===== config.mk =====
export PLATFORM = asap7
export DESIGN_NAME = fixed_divider
export DESIGN_NICKNAME = d
export VERILOG_FILES = /design/src/rtl/fixed_divider.sv
export SDC_FILE = /design/constraint.sdc
export NUM_CORES = 1
export LEC_CHECK = 0
export CORE_ASPECT_RATIO = 0.5
export CORE_MARGIN = 1
export CORE_UTILIZATION = 47
export CORNER = BC
export DETAILED_ROUTE_END_ITERATION = 8
export DONT_BUFFER_PORTS = 1
export PLACE_DENSITY = 0.69
export SYNTH_ARGS = -nofsm -noshare
export SYNTH_HDL_FRONTEND = slang
export SYNTH_SLANG_ARGS = --single-unit

===== constraint.sdc =====
# times in ps, capacitances in fF
create_clock -name clk -period 343 [get_ports clk]
set_clock_uncertainty 15 [all_clocks]
set_input_delay 51.45 -clock clk [delete_from_list [all_inputs] [get_ports clk]]
set_output_delay 51.45 -clock clk [all_outputs]
set_load 10 [all_outputs]

===== src/rtl/fixed_divider.sv =====
// fixed_divider: sequential sign-magnitude fixed-point divider, result = a / b.
// Number format is Q(intbits).(fracbits) sign-magnitude, matching the fixed-point
// multiplier. Restoring radix-2 division, one quotient bit per clock.
//
// Ports:
//   clk, rst_n            clock, asynchronous active-low reset
//   in_valid / in_ready   operand handshake (a, b captured when both high)
//   a, b                  dividend / divisor, sign-magnitude, n bits
//   out_valid / out_ready result handshake
//   result                quotient, sign-magnitude, magnitude truncated toward zero
//   ovf                   quotient magnitude overflowed n-1 bits (also set on divide-by-zero)
//   dz                    divisor magnitude was zero
module fixed_divider #(
  parameter int n        = 32,
  parameter int intbits  = 12,
  parameter int fracbits = 20
) (
  input  logic         clk,
  input  logic         rst_n,
  input  logic         in_valid,
  output logic         in_ready,
  input  logic [n-1:0] a,
  input  logic [n-1:0] b,
  output logic         out_valid,
  input  logic         out_ready,
  output logic [n-1:0] result,
  output logic         ovf,
  output logic         dz
);

  // Quotient width: magnitude (n-1 bits) pre-scaled by 2^fracbits.
  // intbits + fracbits == n, so this equals n-1+fracbits.
  localparam int QW = intbits + 2 * fracbits - 1;
  localparam int CW = $clog2(n + fracbits);

  typedef enum logic [1:0] {IDLE, CALC, DONE} state_t;

  state_t        state, state_nx;
  logic [QW-1:0] dq;      // dividend bits shift out of the MSB, quotient bits shift into the LSB
  logic [n-1:0]  rem;
  logic [n-2:0]  dvs;
  logic          sgn;
  logic [CW-1:0] cnt;
  logic [n-1:0]  res_q;
  logic          ovf_q, dz_q;

  logic [n:0]    trial;
  logic          ge;
  logic [n-1:0]  diff;
  logic [QW-1:0] q_nx;
  logic          last;
  logic          b_zero;

  // rem < dvs < 2^(n-1) always holds, so the subtraction fits in n bits.
  always_comb begin
    trial  = {rem, dq[QW-1]};
    ge     = trial >= {2'b00, dvs};
    diff   = trial[n-1:0] - {1'b0, dvs};
    q_nx   = {dq[QW-2:0], ge};
    last   = cnt == CW'(QW - 1);
    b_zero = b[n-2:0] == '0;
  end

  // State register
  always_ff @(posedge clk or negedge rst_n) begin
    if (!rst_n) state <= IDLE;
    else        state <= state_nx;
  end

  // Next-state logic
  always_comb begin
    state_nx = state;
    case (state)
      IDLE:    if (in_valid) state_nx = b_zero ? DONE : CALC;
      CALC:    if (last)     state_nx = DONE;
      DONE:    if (out_ready) state_nx = IDLE;
      default: state_nx = IDLE;
    endcase
  end

  // Datapath
  always_ff @(posedge clk or negedge rst_n) begin
    if (!rst_n) begin
      dq    <= '0;
      rem   <= '0;
      dvs   <= '0;
      sgn   <= 1'b0;
      cnt   <= '0;
      res_q <= '0;
      ovf_q <= 1'b0;
      dz_q  <= 1'b0;
    end else begin
      case (state)
        IDLE: if (in_valid) begin
          sgn <= a[n-1] ^ b[n-1];
          dq  <= {a[n-2:0], {fracbits{1'b0}}};
          dvs <= b[n-2:0];
          rem <= '0;
          cnt <= '0;
          // Divide-by-zero skips CALC; its result is loaded directly.
          if (b_zero) begin
            res_q <= {a[n-1] ^ b[n-1], {(n-1){1'b1}}};
            ovf_q <= 1'b1;
            dz_q  <= 1'b1;
          end
        end
        CALC: begin
          dq  <= q_nx;
          rem <= ge ? diff : trial[n-1:0];
          cnt <= cnt + 1'b1;
          // On overflow the low bits wrap; ovf flags any lost high quotient bit.
          if (last) begin
            res_q <= {sgn, q_nx[n-2:0]};
            ovf_q <= |q_nx[QW-1:n-1];
            dz_q  <= 1'b0;
          end
        end
        default: ;
      endcase
    end
  end

  // Outputs decode from registered state only
  always_comb begin
    in_ready  = state == IDLE;
    out_valid = state == DONE;
    result    = res_q;
    ovf       = ovf_q;
    dz        = dz_q;
  end

endmodule


==> results.tsv, run 1 <==
metric	value	unit
max_freq	3.06	GHz
htreeDepth	4	
cts_tree	done	
postCtsSetupBuffers	0	
post-route-min-period	327	ps
cap_violations	0	
worst_pin_slew	340	ps
synth_flop_cell	DFFASRHQNx1	
rows	45	
cp-start-kind	flip-flop	
cts_buffers	17	
cp.buffers_inverters	0	
m3_length	1.49	mm
syn_area	141	um2
synth.area.top_cells	DFFASRHQNx1 42%, AOI21x1 5.3%, AO21x1 4.7%	
netlist_instances	952	
wl_m4	315	um
cp_top_family	compound AO/OA/AOI/OAI gates	
die_w	26.5	um
routedWlPerCell	2.27	um
run_status	complete, but fails checks	
grt.total_usage	9.88	%
fin_crit_sh	95.3	%
die-area	377	um2
ant_nets	0	
slew_headroom	-6.36	%
clock_path_buffers	2	
drtIter0Drc	341	
synthAdderAreaFrac	1.54	%
fp.coreArea	297	um2
synth_comb_area_leader	compound AO/OA/AOI/OAI gates	
synthXorXnorAreaFrac	6.32	%
hpwlAfterDp	2.06	mm
synth_compound_area_share	27.8	%
path_class	flip-flop to flip-flop	
cp_common_cell	AO21x1	
synth-simple-area-share	16.5	%
clk_latency	63	ps
crit_fanout	6	
die_y	14.2	um
crit_required	372	ps
final-hold-violation-count	3	
cp.arrival	356	ps
grt-ovfl-total	0	
num-nets-final	1299	
netlist.area_leader.share	42.3	%
ys_types	47	
holdWs	-6.89	ps
hold_class	input pin to async pin	
avgSynthCellArea	0.148	um2
start_util	47.4	%
wl_m2	1.10	mm
async_reset_ff_share	100	%
synth_seq_area_share	42.3	%
synthToLayoutAreaGrowth	18.0	%
drt_first_pass_iters	4	
yosys.area.top_type	DFFASRHQNx1	
viasPerCell	7.86	
cts.sinks	157	
critPathCaptureType	flip-flop	
critical_path.cell_chain	AND2x2, FAx1, MAJx2, MAJx2, AO21x1, AO221x2, AO21x1, AO21x1, AND5x1, AO222x2	
synth-seq-cells	157	
tns	0	ps
slew_viol_final	47	
grt_max_degree	158	
io_pins	104	
cts-root-buf	BUFx8	
grt_pass1_vias	9464	
grt_pass1_wl	4.76	mm
rsz0062_at_grt	no	
path_clk_slew	10	ps
drc	0	
setup_viol	0	
io_buffers	0	
yosysWarnings	1	
max_stage_delay	55	ps
diodes	0	
layout-drive-gt1-share	36.0	%
violations	hold timing, slew limit	
slowest_stage	DFFASRHQNx1	
vias	10484	
place.gp.congestion	0.610	
drt-total-wl	3.02	mm
-- state kept, by name, summed over array words and instances (netlist names) --
| register | count |
|---|---|
| dq | 51 |
| state | 2 |
| ovf | 1 |
| result | 32 |
| dvs | 31 |
| sgn | 1 |
| dz | 1 |
| rem | 32 |
| cnt | 6 |
-- cells by family (layout without fill, tap and decap cells) --
family | count (synthesis) | count (layout)
AND/OR/NAND/NOR | 255 | 255
buffers and inverters | 136 | 271
other | 1 | 157
flip-flops | 157 | 157
AO/OA/AOI/OAI | 332 | 332
adder cells (fa/ha/maj) | 16 | 16
XOR/XNOR | 55 | 55
-- synthesized netlist by cell type, types with 15 or more instances --
| library cell | instances |
|---|---|
| XNOR2x2 | 29 |
| OA211x2 | 51 |
| OR2x2 | 18 |
| AND3x1 | 42 |
| AO221x1 | 25 |
| AOI21x1 | 64 |
| OA21x2 | 40 |
| NAND2x1 | 48 |
| AO21x1 | 76 |
| INVx1 | 86 |
| XOR2x2 | 21 |
| OAI22x1 | 19 |
| NOR2x1 | 33 |
| MAJx2 | 15 |
| DFFASRHQNx1 | 157 |
| AND2x2 | 63 |
| BUFx2 | 43 |
-- layout by cell type, fill, tap and decap left out, types with 12 or more instances in the layout --
cell,synthesis,routed
INVx1,86,86
BUFx2,43,129
OR2x2,18,18
BUFx16f,0,16
NOR2x1,33,33
MAJx2,15,15
AND3x1,42,41
AO21x1,76,75
OA211x2,51,51
XOR2x2,21,21
AND2x2,63,63
XNOR2x2,29,29
OAI21x1,12,12
NAND2x1,48,47
DFFASRHQNx1,157,157
OA21x2,40,40
BUFx3,2,18
AO221x1,25,25
AO32x1,14,14
AOI21x1,64,64
OR3x1,14,14
TIEHIx1,1,157
OAI22x1,19,19
OR4x1,13,13
-- worst reg2reg max path: stages, from the launching register on --
cell	delay, ps
DFFASRHQNx1	55
AND2x2	25
FAx1	23
MAJx2	23
MAJx2	20
AO21x1	27
AO221x2	39
AO21x1	23
AO21x1	16
AND5x1	25
AO222x2	19
-- cell type report --
cell class | instances | area (um2)
Fill cell | 1521 | 131
Multi-Input combinational cell | 658 | 73.5
Sequential cell | 157 | 59.5
Timing Repair Buffer | 153 | 12.0
Tie cell | 157 | 6.87
Clock buffer | 24 | 6.60
Inverter | 86 | 3.76
Tap cell | 90 | 2.62
Clock inverter | 8 | 1.21
-- per-stage QoR --
| stage | worst slack, ps | instance area, um2 | hold WS [ps] | utilization, % | std cells |
|---|---|---|---|---|---|
| CTS | 19.1 | 166 | 0.0600 | 55.9 | 1329 |
| global route | 9.62 | 166 | 0.114 | 56.0 | 1333 |
| detailed placement | 23.2 | 149 | 24.4 | 50.1 | 1172 |
| finish | 16.0 | 166 | -6.89 | 56.0 | 1333 |
| floorplan | 28.6 | 148 | 19.5 | - | 1108 |
| global placement | 28.2 | 149 | 24.5 | 50.1 | 1172 |
-- metal layers --
layer	global-route usage, %	part of all wire (%)
M6	0	0
M4	2.80	10
M3	20.2	49
M2	22.6	37
M5	2.62	3.7
M7	0	0
-- worst paths after layout --
check / from / end / slack, ps / cells past startpoint
setup reg to reg: dq[50] / rem[26] / 16 / 10
hold / removal: rst_n / result[13] / -7 / 2
hold reg to reg: result[14] / result[14] / 24 / 1
setup / recovery: dq[50] / rem[26] / 16 / 10
max in group asynchronous: rst_n / dq[40] / 211 / 2
min in group clk: b[28] / dvs[28] / 2 / 3
-- repair_timing --
item                                    4_1_cts  5_1_grt
hold buffers                                125        4
endpoints found under the setup margin        0        0
hold endpoints to repair                    223        4
Power of run 1 is not shown: default switching activity piles up to over one toggle a cycle in this logic, so the estimate is an artifact.
==> inputs of run 2 (changes only) <==
- CTS_BUF_LIST: not set -> BUFx8_ASAP7_75t_R
- SLEW_MARGIN: not set -> 20
==> results.tsv, run 2 (same netlist as run 1, synthesis figures left out) <==
metric	value	unit
run_status	complete, but fails checks	
violations	hold timing	
wl_m2	1.06	mm
cts.sinks	157	
max_freq	3.07	GHz
grt-ovfl-total	0	
drc	0	
drt_first_pass_iters	4	
clock_path_buffers	2	
setup_viol	0	
vias	10152	
hold_class	input pin to async pin	
cts_tree	done	
final-hold-violation-count	3	
hpwlAfterDp	2.06	mm
htreeDepth	4	
die_y	14.2	um
max_flop_register	dq	
fin_cells	1287	
die_w	26.5	um
grt_max_degree	158	
crit_fanout	6	
diodes	0	
die-area	377	um2
drtIter0Drc	304	
io_buffers	0	
slew_headroom	14.2	%
cts_buffers	17	
post-route-min-period	325	ps
largest_reg_flops	51	
path_clk_slew	14	ps
cap_violations	0	
crit_required	362	ps
tns	0	ps
start_util	47.4	%
m3_length	1.44	mm
grt_pass1_wl	4.64	mm
grt.total_usage	9.63	%
io_pins	104	
slew_viol_final	0	
ant_nets	0	
rsz0062_at_grt	no	
layout-drive-gt1-share	33.4	%
final_cell_mix	157 x DFFASRHQNx1, 157 x TIEHIx1, 87 x INVx1	
fill_cells	1558	
clk_latency	50	ps
routedWlPerCell	2.28	um
wl_m4	326	um
rows	45	
holdWs	-0.836	ps
path_class	flip-flop to flip-flop	
fp.coreArea	297	um2
grt_pass1_vias	9181	
drt-total-wl	2.94	mm
cp-start-kind	flip-flop	
worst_pin_slew	274	ps
place_inst	1172	
cp.arrival	345	ps
synthToLayoutAreaGrowth	13.5	%
viasPerCell	7.89	
cts-root-buf	BUFx8	
place.gp.congestion	0.610	
num-nets-final	1253	
critPathCaptureType	flip-flop	
fin_crit_sh	94.9	%
run 2: layout make-up:
type,instances,area [um2],area share [%]
multi-input combinational,658,73.5,46.0
inverter,86,3.76,2.35
tap,90,2.62,1.64
clock buffer,20,3.50,2.19
sequential,157,59.5,37.3
clock inverter,12,1.43,0.894
timing repair buffer,107,8.60,5.38
tie,157,6.87,4.30
run 2: metrics by stage:
stage / setup WS [ps] / util, % / cell area (um2)
after floorplan: 28.6 / - / 148
after global placement: 28.2 / 50.1 / 149
after detailed placement: 23.2 / 50.1 / 149
after CTS: 19.4 / 53.6 / 159
after global routing: 9.97 / 53.9 / 160
final: 17.5 / 53.9 / 160
run 2: timing repair:
item / in CTS / in global routing
setup buffers: 0 / 0
hold buffers: 73 / 10
hold endpoints to repair: 199 / 10
run 2: final timing paths:
kind / startpoint / to / slack (ps) / depth (start not counted)
worst max-delay path: dq[50] / rem[26] / 18 / 10
worst min-delay path: rst_n / result[12] / -0.8 / 1
max in group asynchronous: rst_n / rem[6] / 231 / 1
worst max register to register: dq[50] / rem[26] / 18 / 10
worst min register to register: result[8] / result[8] / 24 / 1
min in group clk: a[15] / dq[35] / 3 / 3
run 2: critical path, stage by stage (launching register included):
cell and delay, ps:
DFFASRHQNx1 55, AND2x2 25, FAx1 23, MAJx2 23
MAJx2 20, AO21x1 26, AO221x2 38, AO21x1 22
AO21x1 16, AND5x1 25, AO222x2 19
run 2: layer usage:
layer | global-route usage, % | share of wire [%] | vias to the layer above
M3 | 19.3 | 49 | 730
M2 | 22.3 | 36 | 5600
M4 | 2.82 | 11 | 129
M1 | - | - | 3691
M5 | 2.62 | 3.7 | 2
M6 | 0 | 0.10 | 0
M7 | 0 | 0 | -
Power of run 2 is left out for the same reason.
